===== src/rtl/rrfifo_replay_ctrl.sv =====
// Replay sequencer for one re-readable operand FIFO: loads it once from wide
// memory beats, replays it to a narrow consumer N times, then flushes it.
module rrfifo_replay_ctrl #(
  parameter int unsigned WR_DATA_WIDTH = 64,
  parameter int unsigned RD_DATA_WIDTH = 32,
  parameter int unsigned DEPTH         = 8,
  parameter int unsigned MAX_REPLAYS   = 255,
  parameter int unsigned RATIO         = WR_DATA_WIDTH / RD_DATA_WIDTH,
  parameter int unsigned RepW          = $clog2(MAX_REPLAYS + 1),
  parameter int unsigned IdxW          = (DEPTH > 1) ? $clog2(DEPTH) : 1
) (
  input  logic                     clk_i,
  input  logic                     rst_ni,
  input  logic                     cmd_valid_i,
  output logic                     cmd_ready_o,
  input  logic [RepW-1:0]          cmd_replays_i,
  input  logic                     abort_i,
  input  logic                     mem_valid_i,
  output logic                     mem_ready_o,
  input  logic [WR_DATA_WIDTH-1:0] mem_data_i,
  output logic                     fifo_push_o,
  output logic [WR_DATA_WIDTH-1:0] fifo_wdata_o,
  input  logic                     fifo_full_i,
  input  logic                     fifo_load_finished_i,
  output logic                     fifo_pop_o,
  input  logic [RD_DATA_WIDTH-1:0] fifo_rdata_i,
  output logic                     fifo_flush_o,
  output logic                     out_valid_o,
  input  logic                     out_ready_i,
  output logic [RD_DATA_WIDTH-1:0] out_data_o,
  output logic                     out_last_o,
  output logic                     out_final_o,
  output logic                     busy_o,
  output logic                     done_o
);

  if ((RATIO == 0) || (DEPTH % RATIO != 0)) begin : g_bad_cfg
    $error("DEPTH must be a non-zero multiple of WR_DATA_WIDTH/RD_DATA_WIDTH");
  end

  typedef enum logic [1:0] {
    S_IDLE,
    S_LOAD,
    S_REPLAY,
    S_FLUSH
  } state_e;

  localparam logic [IdxW-1:0] LastIdx = IdxW'(DEPTH - 1);
  localparam logic [RepW-1:0] MaxRep  = RepW'(MAX_REPLAYS);

  state_e          r_state;
  state_e          w_next;
  logic [RepW-1:0] r_passes;
  logic [RepW-1:0] r_pass_cnt;
  logic [IdxW-1:0] r_elem_cnt;
  logic            r_done;
  logic            w_cmd_fire;
  logic [RepW-1:0] w_passes_clamped;

  assign w_cmd_fire       = cmd_valid_i & cmd_ready_o;
  assign w_passes_clamped = (cmd_replays_i > MaxRep) ? MaxRep : cmd_replays_i;

  always_ff @(posedge clk_i or negedge rst_ni) begin
    if (!rst_ni) begin
      r_state <= S_IDLE;
    end else begin
      r_state <= w_next;
    end
  end

  always_comb begin
    w_next = r_state;
    unique case (r_state)
      S_IDLE:   if (cmd_valid_i) w_next = S_LOAD;
      S_LOAD: begin
        if (abort_i) begin
          w_next = S_FLUSH;
        end else if (fifo_load_finished_i && fifo_push_o) begin
          w_next = (r_passes == '0) ? S_FLUSH : S_REPLAY;
        end
      end
      S_REPLAY: if (abort_i || (fifo_pop_o && out_final_o)) w_next = S_FLUSH;
      S_FLUSH:  w_next = S_IDLE;
      default:  w_next = S_IDLE;
    endcase
  end

  always_comb begin
    cmd_ready_o  = 1'b0;
    mem_ready_o  = 1'b0;
    out_valid_o  = 1'b0;
    out_last_o   = 1'b0;
    out_final_o  = 1'b0;
    fifo_flush_o = 1'b0;
    unique case (r_state)
      S_IDLE:   cmd_ready_o = 1'b1;
      S_LOAD:   mem_ready_o = ~fifo_full_i & ~abort_i;
      S_REPLAY: begin
        out_valid_o = 1'b1;
        out_last_o  = (r_elem_cnt == LastIdx);
        out_final_o = out_last_o & (r_pass_cnt == r_passes - RepW'(1));
      end
      S_FLUSH:  fifo_flush_o = 1'b1;
      default:  cmd_ready_o = 1'b0;
    endcase
  end

  assign fifo_push_o  = mem_valid_i & mem_ready_o;
  assign fifo_wdata_o = mem_data_i;
  assign fifo_pop_o   = out_valid_o & out_ready_i & ~abort_i;
  assign out_data_o   = fifo_rdata_i;
  assign busy_o       = (r_state != S_IDLE);
  assign done_o       = r_done;

  // Element index wraps per pass; the pass counter only advances on a wrap.
  always_ff @(posedge clk_i or negedge rst_ni) begin
    if (!rst_ni) begin
      r_passes   <= '0;
      r_pass_cnt <= '0;
      r_elem_cnt <= '0;
      r_done     <= 1'b0;
    end else begin
      r_done <= (r_state == S_FLUSH);
      if (w_cmd_fire) begin
        r_passes   <= w_passes_clamped;
        r_pass_cnt <= '0;
        r_elem_cnt <= '0;
      end else if (fifo_pop_o) begin
        if (r_elem_cnt == LastIdx) begin
          r_elem_cnt <= '0;
          r_pass_cnt <= r_pass_cnt + RepW'(1);
        end else begin
          r_elem_cnt <= r_elem_cnt + IdxW'(1);
        end
      end
    end
  end

endmodule


===== config.mk =====
export PLATFORM = asap7
export DESIGN_NAME = rrfifo_replay_ctrl
export DESIGN_NICKNAME = d
export VERILOG_FILES = /design/src/rtl/rrfifo_replay_ctrl.sv
export SDC_FILE = /design/constraint.sdc
export NUM_CORES = 1
export LEC_CHECK = 0
export BUFFER_PORTS_ARGS = -buffer_cell BUFx2_ASAP7_75t_R
export CORE_AREA = 1 1 9.2 10.2
export CORNER = TC
export CTS_CLUSTER_SIZE = 30
export DETAILED_ROUTE_END_ITERATION = 6
export DIE_AREA = 0 0 10.2 11.2
export PLACE_DENSITY_LB_ADDON = 0.1
export SLEW_MARGIN = 20
export SYNTH_ARGS = -nofsm -noshare
export SYNTH_HDL_FRONTEND = slang
export SYNTH_SLANG_ARGS = --single-unit

===== constraint.sdc =====
# times in ps, capacitances in fF
create_clock -name clk_i -period 310 [get_ports clk_i]
set_input_delay 62 -clock clk_i [delete_from_list [all_inputs] [get_ports clk_i]]
set_output_delay 62 -clock clk_i [all_outputs]
set_load 1 [all_outputs]

===== asap7_excerpts/config.mk =====
# From asap7/config.mk (excerpt)
# A value set with ?= is a default, which the design's own settings replace.
export DONT_USE_CELLS          = *x1p*_ASAP7* *xp*_ASAP7*
export DONT_USE_CELLS          += SDF* ICG*
export PLACE_DENSITY ?= 0.60
export MIN_ROUTING_LAYER       ?= M2
export MIN_CLK_ROUTING_LAYER   ?= M4
export MAX_ROUTING_LAYER       ?= M7

===== asap7_excerpts/tech.lef =====
# From asap7/lef/asap7_tech_1x_201209.lef (excerpt)
LAYER M1
  TYPE ROUTING ;
  DIRECTION VERTICAL ;
  PITCH 0.036 ;
  WIDTH 0.018 ;
END M1
LAYER M2
  TYPE ROUTING ;
  DIRECTION HORIZONTAL ;
  WIDTH 0.018 ;
  PITCH 0.045 0.036 ;
END M2
LAYER M3
  TYPE ROUTING ;
  DIRECTION VERTICAL ;
  PITCH 0.036 ;
  WIDTH 0.018 ;
END M3
LAYER M4
  TYPE ROUTING ;
  DIRECTION HORIZONTAL ;
  PITCH 0.048 ;
  WIDTH 0.024 ;
END M4
LAYER M5
  TYPE ROUTING ;
  DIRECTION VERTICAL ;
  PITCH 0.048 ;
  WIDTH 0.024 ;
END M5
LAYER M6
  TYPE ROUTING ;
  DIRECTION HORIZONTAL ;
  PITCH 0.064 ;
  WIDTH 0.032 ;
END M6
LAYER M7
  TYPE ROUTING ;
  DIRECTION VERTICAL ;
  PITCH 0.064 ;
  WIDTH 0.032 ;
  TYPE ROUTING ;
  DIRECTION VERTICAL ;
END M7
# From asap7/lef/asap7sc7p5t_28_R_1x_220121a.lef (excerpt)
SITE asap7sc7p5t
  CLASS CORE ;
  SIZE 0.054 BY 0.270 ;
END asap7sc7p5t

===== asap7_excerpts/setRC.tcl =====
# From asap7/setRC.tcl (excerpt)
# Resistance in kohm and capacitance in fF, per um of wire. Final timing uses extracted values instead.
set_layer_rc -layer M2 -resistance 4.62311E-02 -capacitance 1.84542E-01
set_layer_rc -layer M3 -resistance 3.63251E-02 -capacitance 1.53955E-01
set_layer_rc -layer M4 -resistance 2.03083E-02 -capacitance 1.89434E-01
set_layer_rc -layer M5 -resistance 1.93005E-02 -capacitance 1.71593E-01
set_layer_rc -layer M6 -resistance 1.18619E-02 -capacitance 1.76146E-01
set_layer_rc -layer M7 -resistance 1.25311E-02 -capacitance 1.47030E-01
set_wire_rc -signal -resistance 3.23151E-02 -capacitance 1.73323E-01
set_wire_rc -clock -resistance 5.13971E-02 -capacitance 1.44549E-01

===== asap7_excerpts/cells.lib =====
/* Parts of the Liberty data used for synthesis and timing (excerpt, values as in the source).
   Cells: for some kinds of gate, the type with the most total area after synthesis. It also covers
   part of the worst setup path after synthesis. Delay tables are given for some arcs of that path,
   cut to the rows and columns near its slews and loads. Of an arc's conditions, only those that set
   its delay on the path are kept. Further tables are examples, with their first few index points
   only. Units and nominal conditions, the same in each file, are given once. Other cells,
   attributes and tables are omitted. */
/* asap7/lib/NLDM/asap7sc7p5t_AO_RVT_TT_nldm_211120.lib.gz */
library (asap7sc7p5t_AO_RVT_TT_nldm_211120) {
  delay_model : table_lookup;
  capacitive_load_unit (1,ff);
  leakage_power_unit : "1pW";
  time_unit : "1ps";
  voltage_unit : "1V";
  input_threshold_pct_fall : 50;
  input_threshold_pct_rise : 50;
  nom_temperature : 25;
  nom_voltage : 0.7;
  output_threshold_pct_fall : 50;
  output_threshold_pct_rise : 50;
  slew_lower_threshold_pct_fall : 10;
  slew_lower_threshold_pct_rise : 10;
  slew_upper_threshold_pct_fall : 90;
  slew_upper_threshold_pct_rise : 90;
  operating_conditions (PVT_0P7V_25C) {
    process : 1;
    temperature : 25;
    voltage : 0.7;
  }
  cell (AO21x1_ASAP7_75t_R) {
    area : 0.08748;
    leakage_power () {
      value : 121.333;
    }
    pin (Y) {
      direction : output;
      function : "(A1 * A2) + (B)";
    }
    pin (A1) {
      direction : input;
      capacitance : 0.556025;
      rise_capacitance : 0.556025;
      fall_capacitance : 0.547479;
    }
    pin (A2) {
      direction : input;
      capacitance : 0.57002;
      rise_capacitance : 0.57002;
      fall_capacitance : 0.56961;
    }
    pin (B) {
      direction : input;
      capacitance : 0.570737;
      rise_capacitance : 0.56451;
      fall_capacitance : 0.570737;
    }
  }
}
/* asap7/lib/NLDM/asap7sc7p5t_INVBUF_RVT_TT_nldm_220122.lib.gz */
library (asap7sc7p5t_INVBUF_RVT_TT_nldm_211120) {
  lu_table_template (delay_template_7x7_x1) {
    variable_1 : input_net_transition;
    variable_2 : total_output_net_capacitance;
  }
  power_lut_template (power_template_7x7_x1) {
    variable_1 : input_transition_time;
    variable_2 : total_output_net_capacitance;
  }
  cell (BUFx2_ASAP7_75t_R) {
    area : 0.0729;
    leakage_power () {
      value : 136.426;
    }
    pin (Y) {
      direction : output;
      function : "A";
      internal_power () {
        related_pin : "A";
        rise_power (power_template_7x7_x1) {
          index_1 ("5, 10");
          index_2 ("1.44, 2.88, 5.76");
          values ( \
            "0.173793, 0.182104, 0.189609", \
            "0.170148, 0.177769, 0.186268" \
          );
        }
      }
    }
    pin (A) {
      direction : input;
      capacitance : 0.534279;
      rise_capacitance : 0.534279;
      fall_capacitance : 0.53423;
    }
  }
  cell (BUFx6f_ASAP7_75t_R) {
    area : 0.1458;
    pin (Y) {
      direction : output;
      function : "A";
      timing () {
        related_pin : "A";
        timing_sense : positive_unate;
        timing_type : combinational;
        cell_rise (delay_template_7x7_x1) {
          index_1 ("20, 40");
          index_2 ("2.88, 5.76");
          values ( \
            "19.7255, 22.1322", \
            "24.7103, 27.1907" \
          );
        }
      }
    }
    pin (A) {
      direction : input;
      capacitance : 1.20287;
      rise_capacitance : 1.20169;
      fall_capacitance : 1.20287;
    }
  }
}
/* asap7/lib/NLDM/asap7sc7p5t_OA_RVT_TT_nldm_211120.lib.gz */
library (asap7sc7p5t_OA_RVT_TT_nldm_211120) {
  lu_table_template (delay_template_7x7_x1) {
    variable_1 : input_net_transition;
    variable_2 : total_output_net_capacitance;
  }
  cell (OA21x2_ASAP7_75t_R) {
    area : 0.10206;
    pin (Y) {
      direction : output;
      function : "(A1 * B) + (A2 * B)";
      timing () {
        related_pin : "B";
        timing_sense : positive_unate;
        timing_type : combinational;
        when : "(A1 * !A2)";
        cell_rise (delay_template_7x7_x1) {
          index_1 ("10, 20, 40");
          index_2 ("1.44, 2.88");
          values ( \
            "22.9436, 26.6196", \
            "25.2324, 28.9025", \
            "29.2952, 33.0099" \
          );
        }
      }
    }
    pin (A1) {
      direction : input;
      capacitance : 0.554684;
      rise_capacitance : 0.547145;
      fall_capacitance : 0.554684;
    }
    pin (A2) {
      direction : input;
      capacitance : 0.584891;
      rise_capacitance : 0.583924;
      fall_capacitance : 0.584891;
    }
    pin (B) {
      direction : input;
      capacitance : 0.572654;
      rise_capacitance : 0.572654;
      fall_capacitance : 0.565111;
    }
  }
}
/* asap7/lib/NLDM/asap7sc7p5t_SEQ_RVT_TT_nldm_220123.lib */
library (asap7sc7p5t_SEQ_RVT_TT_nldm_220123) {
  lu_table_template (delay_template_7x7) {
    variable_1 : input_net_transition;
    variable_2 : total_output_net_capacitance;
  }
  power_lut_template (passive_power_template_7x1) {
    variable_1 : input_transition_time;
  }
  cell (DFFASRHQNx1_ASAP7_75t_R) {
    area : 0.37908;
    leakage_power () {
      value : 288.555;
    }
    pin (QN) {
      direction : output;
      function : "IQN";
      timing () {
        related_pin : "CLK";
        timing_sense : non_unate;
        timing_type : rising_edge;
        cell_rise (delay_template_7x7) {
          index_1 ("5, 10");
          index_2 ("0.72, 1.44");
          values ( \
            "51.286, 56.4726", \
            "53.0107, 58.1956" \
          );
        }
      }
    }
    pin (CLK) {
      direction : input;
      capacitance : 0.462899;
      rise_capacitance : 0.462899;
      fall_capacitance : 0.461096;
      internal_power () {
        when : "(!D * !RESETN * !SETN * !QN)";
        rise_power (passive_power_template_7x1) {
          index_1 ("5, 10");
          values ( \
            "0.267014, 0.264108" \
          );
        }
      }
    }
    pin (D) {
      direction : input;
      capacitance : 0.561679;
      rise_capacitance : 0.561679;
      fall_capacitance : 0.558755;
    }
    pin (RESETN) {
      direction : input;
      capacitance : 0.73979;
      rise_capacitance : 0.73979;
      fall_capacitance : 0.737324;
    }
    pin (SETN) {
      direction : input;
      capacitance : 1.07945;
      rise_capacitance : 1.07724;
      fall_capacitance : 1.07945;
    }
    ff (IQN,IQNN) {
      clear : "!SETN";
      clocked_on : "CLK";
      next_state : "!D";
      preset : "!RESETN";
    }
  }
}
/* asap7/lib/NLDM/asap7sc7p5t_SIMPLE_RVT_TT_nldm_211120.lib.gz */
library (asap7sc7p5t_SIMPLE_RVT_TT_nldm_211120) {
  lu_table_template (delay_template_7x7_x1) {
    variable_1 : input_net_transition;
    variable_2 : total_output_net_capacitance;
  }
  cell (AND3x2_ASAP7_75t_R) {
    area : 0.10206;
    pin (Y) {
      direction : output;
      function : "(A * B * C)";
      timing () {
        related_pin : "C";
        timing_sense : positive_unate;
        timing_type : combinational;
        cell_rise (delay_template_7x7_x1) {
          index_1 ("5, 10, 20");
          index_2 ("1.44, 2.88");
          values ( \
            "28.4728, 32.6831", \
            "29.4697, 33.7003", \
            "31.2282, 35.4503" \
          );
        }
      }
    }
    pin (A) {
      direction : input;
      capacitance : 0.590458;
      rise_capacitance : 0.589166;
      fall_capacitance : 0.590458;
    }
    pin (B) {
      direction : input;
      capacitance : 0.550805;
      rise_capacitance : 0.550805;
      fall_capacitance : 0.539369;
    }
    pin (C) {
      direction : input;
      capacitance : 0.584114;
      rise_capacitance : 0.584114;
      fall_capacitance : 0.571866;
    }
  }
  cell (AND4x1_ASAP7_75t_R) {
    area : 0.10206;
    pin (Y) {
      direction : output;
      function : "(A * B * C * D)";
      timing () {
        related_pin : "D";
        timing_sense : positive_unate;
        timing_type : combinational;
        cell_rise (delay_template_7x7_x1) {
          index_1 ("5, 10, 20");
          index_2 ("0.72, 1.44");
          values ( \
            "29.5886, 33.749", \
            "30.4969, 34.6569", \
            "32.0554, 36.2086" \
          );
        }
      }
    }
    pin (A) {
      direction : input;
      capacitance : 0.59462;
      rise_capacitance : 0.593463;
      fall_capacitance : 0.59462;
    }
    pin (B) {
      direction : input;
      capacitance : 0.552521;
      rise_capacitance : 0.552521;
      fall_capacitance : 0.541169;
    }
    pin (C) {
      direction : input;
      capacitance : 0.549304;
      rise_capacitance : 0.549304;
      fall_capacitance : 0.53609;
    }
    pin (D) {
      direction : input;
      capacitance : 0.567779;
      rise_capacitance : 0.567779;
      fall_capacitance : 0.554802;
    }
  }
  cell (AND5x2_ASAP7_75t_R) {
    area : 0.2916;
    pin (Y) {
      direction : output;
      function : "(A * B * C * D * E)";
      timing () {
        related_pin : "C";
        timing_sense : positive_unate;
        timing_type : combinational;
        cell_rise (delay_template_7x7_x1) {
          index_1 ("5, 10, 20");
          index_2 ("5.76, 11.52, 23.04");
          values ( \
            "47.7684, 60.8943, 84.6525", \
            "49.0335, 62.1607, 85.9195", \
            "51.1995, 64.3256, 88.0872" \
          );
        }
      }
    }
    pin (A) {
      direction : input;
      capacitance : 0.997415;
      rise_capacitance : 0.99156;
      fall_capacitance : 0.997415;
    }
    pin (B) {
      direction : input;
      capacitance : 0.948971;
      rise_capacitance : 0.948971;
      fall_capacitance : 0.914831;
    }
    pin (C) {
      direction : input;
      capacitance : 0.977818;
      rise_capacitance : 0.977818;
      fall_capacitance : 0.94302;
    }
    pin (D) {
      direction : input;
      capacitance : 0.947618;
      rise_capacitance : 0.947618;
      fall_capacitance : 0.90668;
    }
    pin (E) {
      direction : input;
      capacitance : 0.934934;
      rise_capacitance : 0.934934;
      fall_capacitance : 0.895598;
    }
  }
  cell (NOR2x1_ASAP7_75t_R) {
    area : 0.08748;
    leakage_power () {
      value : 82.0628;
    }
    pin (Y) {
      direction : output;
      function : "(!A * !B)";
    }
    pin (A) {
      direction : input;
      capacitance : 1.00136;
      rise_capacitance : 0.963743;
      fall_capacitance : 1.00136;
    }
    pin (B) {
      direction : input;
      capacitance : 1.01718;
      rise_capacitance : 1.01718;
      fall_capacitance : 1.01471;
    }
  }
  cell (XNOR2x2_ASAP7_75t_R) {
    area : 0.16038;
    leakage_power () {
      value : 236.537;
    }
    pin (Y) {
      direction : output;
      function : "(A * B) + (!A * !B)";
      timing () {
        related_pin : "A";
        timing_sense : positive_unate;
        timing_type : combinational;
        when : "B";
        cell_rise (delay_template_7x7_x1) {
          index_1 ("20, 40");
          index_2 ("1.44, 2.88, 5.76");
          values ( \
            "25.8161, 29.574, 36.027", \
            "30.093, 33.8883, 40.3812" \
          );
        }
      }
    }
    pin (A) {
      direction : input;
      capacitance : 0.972655;
      rise_capacitance : 0.968393;
      fall_capacitance : 0.972655;
    }
    pin (B) {
      direction : input;
      capacitance : 0.940348;
      rise_capacitance : 0.940348;
      fall_capacitance : 0.83577;
    }
  }
}

### Cells and area after synthesis, for the excerpt's cell types

Instances and area:

| cell type | count | total area (sq um) |
|---|---|---|
| DFFASRHQNx1 | 22 | 8.340 |
| BUFx2 | 100 | 7.290 |
| AO21x1 | 14 | 1.225 |
| NOR2x1 | 14 | 1.225 |
| XNOR2x2 | 7 | 1.123 |
| AND4x1 | 3 | 0.306 |
| AND5x2 | 1 | 0.292 |
| BUFx6f | 1 | 0.146 |
| AND3x2 | 1 | 0.102 |
| OA21x2 | 1 | 0.102 |
| other types (21) | 72 | 6.955 |
| total | 236 | 27.104 |

### Worst setup path after synthesis, arc by arc

OpenSTA, ideal clock, no wires.

| start of the path | value |
|---|---|
| path kind | register to output |
| clock arrival at the launching flip-flop | 0.0 ps |

Arcs:

| cell type | arc | edge in and out | input transition (ps) | output load (fF) | arc delay (ps) | arrival at the output (ps) |
|---|---|---|---|---|---|---|
| DFFASRHQNx1 | CLK -> QN | rise -> rise | 0.0 | 1.20 | 53.0 | 53.0 |
| BUFx6f | A -> Y | rise -> rise | 23.9 | 5.06 | 22.5 | 75.6 |
| AND5x2 | C -> Y | rise -> rise | 12.1 | 4.55 | 46.7 | 122.3 |
| XNOR2x2 | A -> Y | rise -> rise | 30.4 | 0.57 | 25.8 | 148.1 |
| AND4x1 | D -> Y | rise -> rise | 9.2 | 0.57 | 29.5 | 177.6 |
| OA21x2 | B -> Y | rise -> rise | 13.5 | 1.62 | 24.2 | 201.7 |
| AND3x2 | C -> Y | rise -> rise | 13.0 | 1.00 | 28.7 | 230.4 |

| at the end point | value |
|---|---|
| arrival time | 230.4 ps |
| required time | 248.0 ps |
| path slack | 17.6 ps |

==> impl_metrics.toml <==
[global_routing]
grt_pass1_wl_um = 712
grt_pass1_vias = 1553
grt.total_usage = 0.0487
grt_overflow = 0
grt_max_degree = 23

[synthesis]
yosysWarnings = 1
seq_area_frac_synth = 0.308
synth_cell_types = 31
synth_cells = 236
syn_area_um2 = 27.1
syn_avg_cell_area_um2 = 0.115
ys_ff_latch = 22

[clock_tree]
tritoncts = "done"
holdBufCountCts = 0
htree_levels = 1
clkTransAtPathRegs_ps = 40
clock-root-buffer = "BUFx2"
clk_latency_ps = 49
cts_made_buffers = 3
cts_sinks = 22
clock_path_buffers = 2

[worst_setup_path]
crit_fanout = 4
start_kind = "register"
cp_top_family = "flip-flops"
crit_required_ps = 248
timing.rr.start = "r_elem_cnt[0]$_DFFE_PN0P_"
startpoint = "r_passes[1]$_DFFE_PN0P_"
cp_num_cells = 7
cp-end-kind = "primary output"
cpMostUsedCell = "BUFx3"
r2r-end = "r_pass_cnt[7]$_DFFE_PN0P_"
arrival_ps = 302
crit_path_cell_trace = "BUFx3 -> XNOR2x2 -> AO21x1 -> AND4x1 -> OA21x2 -> AND3x2 -> BUFx3"
critPathSlowestCell = "DFFASRHQNx1"
crit_path_end = "out_final_o"
path_class = "reg -> out"
critPathMaxStageDelay_ps = 78
r2r_slack_ps = 11
r2r_cells = 5
cp_num_buf_inv = 2

[finish]
area_growth_pct = -1.99
diodes = 0
nets = 318
num-fill-cells = 364
postLayoutCoreUtil = 0.366
drive_gt1_frac = 0.434

[placed_design]
io_buffer_count = 25
gp_congestion = 0.500
hpwl_um = 367

[route]
drc = 0
drt_iter0_markers = 9
via_count = 1701
final_antenna_net_count = 0
drt-total-wl_um = 456
wire_per_inst_um = 1.68
routed_via_density = 6.28
drt_first_pass_iters = 2

[sta]
rsz0062_at_grt = "yes"
hold_slack_ps = 18.1
finalHoldViolations = 0
layout_setup_ws_ps = -54.0
fin_crit_sh = 1.17
setup_viol = 2
max_slew_margin = 0.679
skew_ps = 4.82
period_minus_slack_ps = 364
timing.fmax_ghz = 2.75
tightest_slew_ps = 103
slew_viol_final = 0

[run_status]
status = "finished, violations left"
violations = "setup timing"

[power]
vdd_drop_max_uv = 2520
finalPower_w = 0.000405
p_leak_nw = 19.3
p_per_area_nw_per_um2 = 15300

[die]
die_h_um = 11.2
start_util = 0.373
core-area_um2 = 72.7
num_io_pins = 218
fp.dieW_um = 10.2
row_count = 33
dieArea_um2 = 114

[job]
drv_cap = 0

[min_path]
hp-class = "in -> async"
## worst register-to-register path, stage by stage (launching register included)
cell and delay (ps):
DFFASRHQNx1 80, OR3x1 35, OR5x2 70, OR4x1 48, XOR2x2 37, AND2x4 18
## per-stage QoR
stage	cells	setup WS (ps)	setup TNS (ps)	cell area, µm²
final	271	-54.0	-54.2	26.6
after global routing	271	-64.5	-75.8	26.6
after CTS	270	-56.0	-59.0	26.5
after detailed placement	262	4.17	0	25.7
after global placement	262	5.71	0	25.7
after floorplan	257	17.6	0	28.0
## what timing repair did
action                                  4_1_cts  5_1_grt
setup buffers                                 4        1
endpoints found under the setup margin        3        2
pin swaps                                     3        1
resized for setup                             2        0
## report_power, final
part | switching [W] | internal (W)
combinational | 0.000105 | 0.000135
sequential | 0.0000201 | 0.0000972
clock | 0.0000265 | 0.0000208
## layer usage
layer	track usage	wire length, µm	up-vias
M1	-	-	579
M2	0.100	152	833
M3	0.0914	204	82
M4	0.0150	43	185
M5	0.0293	53	22
M6	0.00761	3	0
M7	0	0	-
## cells by family (layout without fill, tap and decap cells)
group                  Yosys count  in the layout  synth area share
other                            1             22           0.00161
flip-flops                      22             22             0.308
XOR/XNOR                        12             12            0.0710
AO/OA/AOI/OAI                   29             29             0.113
buffers and inverters          115             63             0.300
AND/OR/NAND/NOR                 57             57             0.207
## cell usage in the layout (no fill, tap or decap)
cell type	n
OR2x2	5
NAND2x1	4
AND2x4	1
AO21x2	1
AND2x2	7
NOR2x1	14
INVx3	1
AO31x2	1
BUFx6f	1
AND5x2	1
OR4x1	2
TIEHIx1	22
AO21x1	14
OR3x1	5
OAI21x1	5
DFFASRHQNx1	22
AND3x1	9
NAND2x2	1
OA21x2	1
AND4x1	3
AND3x2	1
INVx1	12
BUFx2	26
XOR2x2	5
OR5x2	1
OA211x2	5
OR2x4	1
NOR3x1	2
XNOR2x2	7
BUFx3	22
AO32x1	2
BUFx8	1
## worst min-delay path by stage
| stage | start | end | slack (ps) |
|---|---|---|---|
| global placement | r_pass_cnt[0]$_DFFE_PN0P_ | r_pass_cnt[0]$_DFFE_PN0P_ | 78 |
| finish | rst_ni | r_pass_cnt[1]$_DFFE_PN0P_ | 18 |
| global route | rst_ni | r_pass_cnt[0]$_DFFE_PN0P_ | 18 |
| CTS | rst_ni | done_o$_DFF_PN0_ | 21 |
| floorplan | rst_ni | done_o$_DFF_PN0_ | 41 |
| detailed placement | r_elem_cnt[0]$_DFFE_PN0P_ | r_elem_cnt[0]$_DFFE_PN0P_ | 80 |
## registers in the layout (all words and copies together) (netlist names)
name and flops:
r_passes 8, r_state 2, r_elem_cnt 3, r_pass_cnt 8
done_o 1
## cells in the mapped netlist (all sizes together)
master     instances  area (µm²)
XNOR2              7        1.12
INV               13       0.598
OA21               1       0.102
AND3              10       0.889
OR2                6       0.554
NOR3               2       0.321
OA211              5       0.583
OR4                2       0.204
OAI21              5       0.583
DFFASRHQN         22        8.34
AND4               3       0.306
OR5                1       0.131
OR3                5       0.437
NAND2              5       0.496
AND5               1       0.292
AO21              15        1.33
BUF              102        7.52
TIEHI              1      0.0437
XOR2               5       0.802
AO31               1       0.233
NOR2              14        1.22
AND2               8       0.758
AO32               2       0.233
## cell type report
cell class	instances	area, µm²	area share
Clock buffer	4	0.394	0.0148
Inverter	13	0.598	0.0225
Multi-Input combinational cell	98	10.6	0.399
Sequential cell	22	8.34	0.314
Tap cell	66	1.92	0.0724
Tie cell	22	0.962	0.0362
Timing Repair Buffer	46	3.75	0.141
Note: power is estimated with default switching activity, not from simulation.
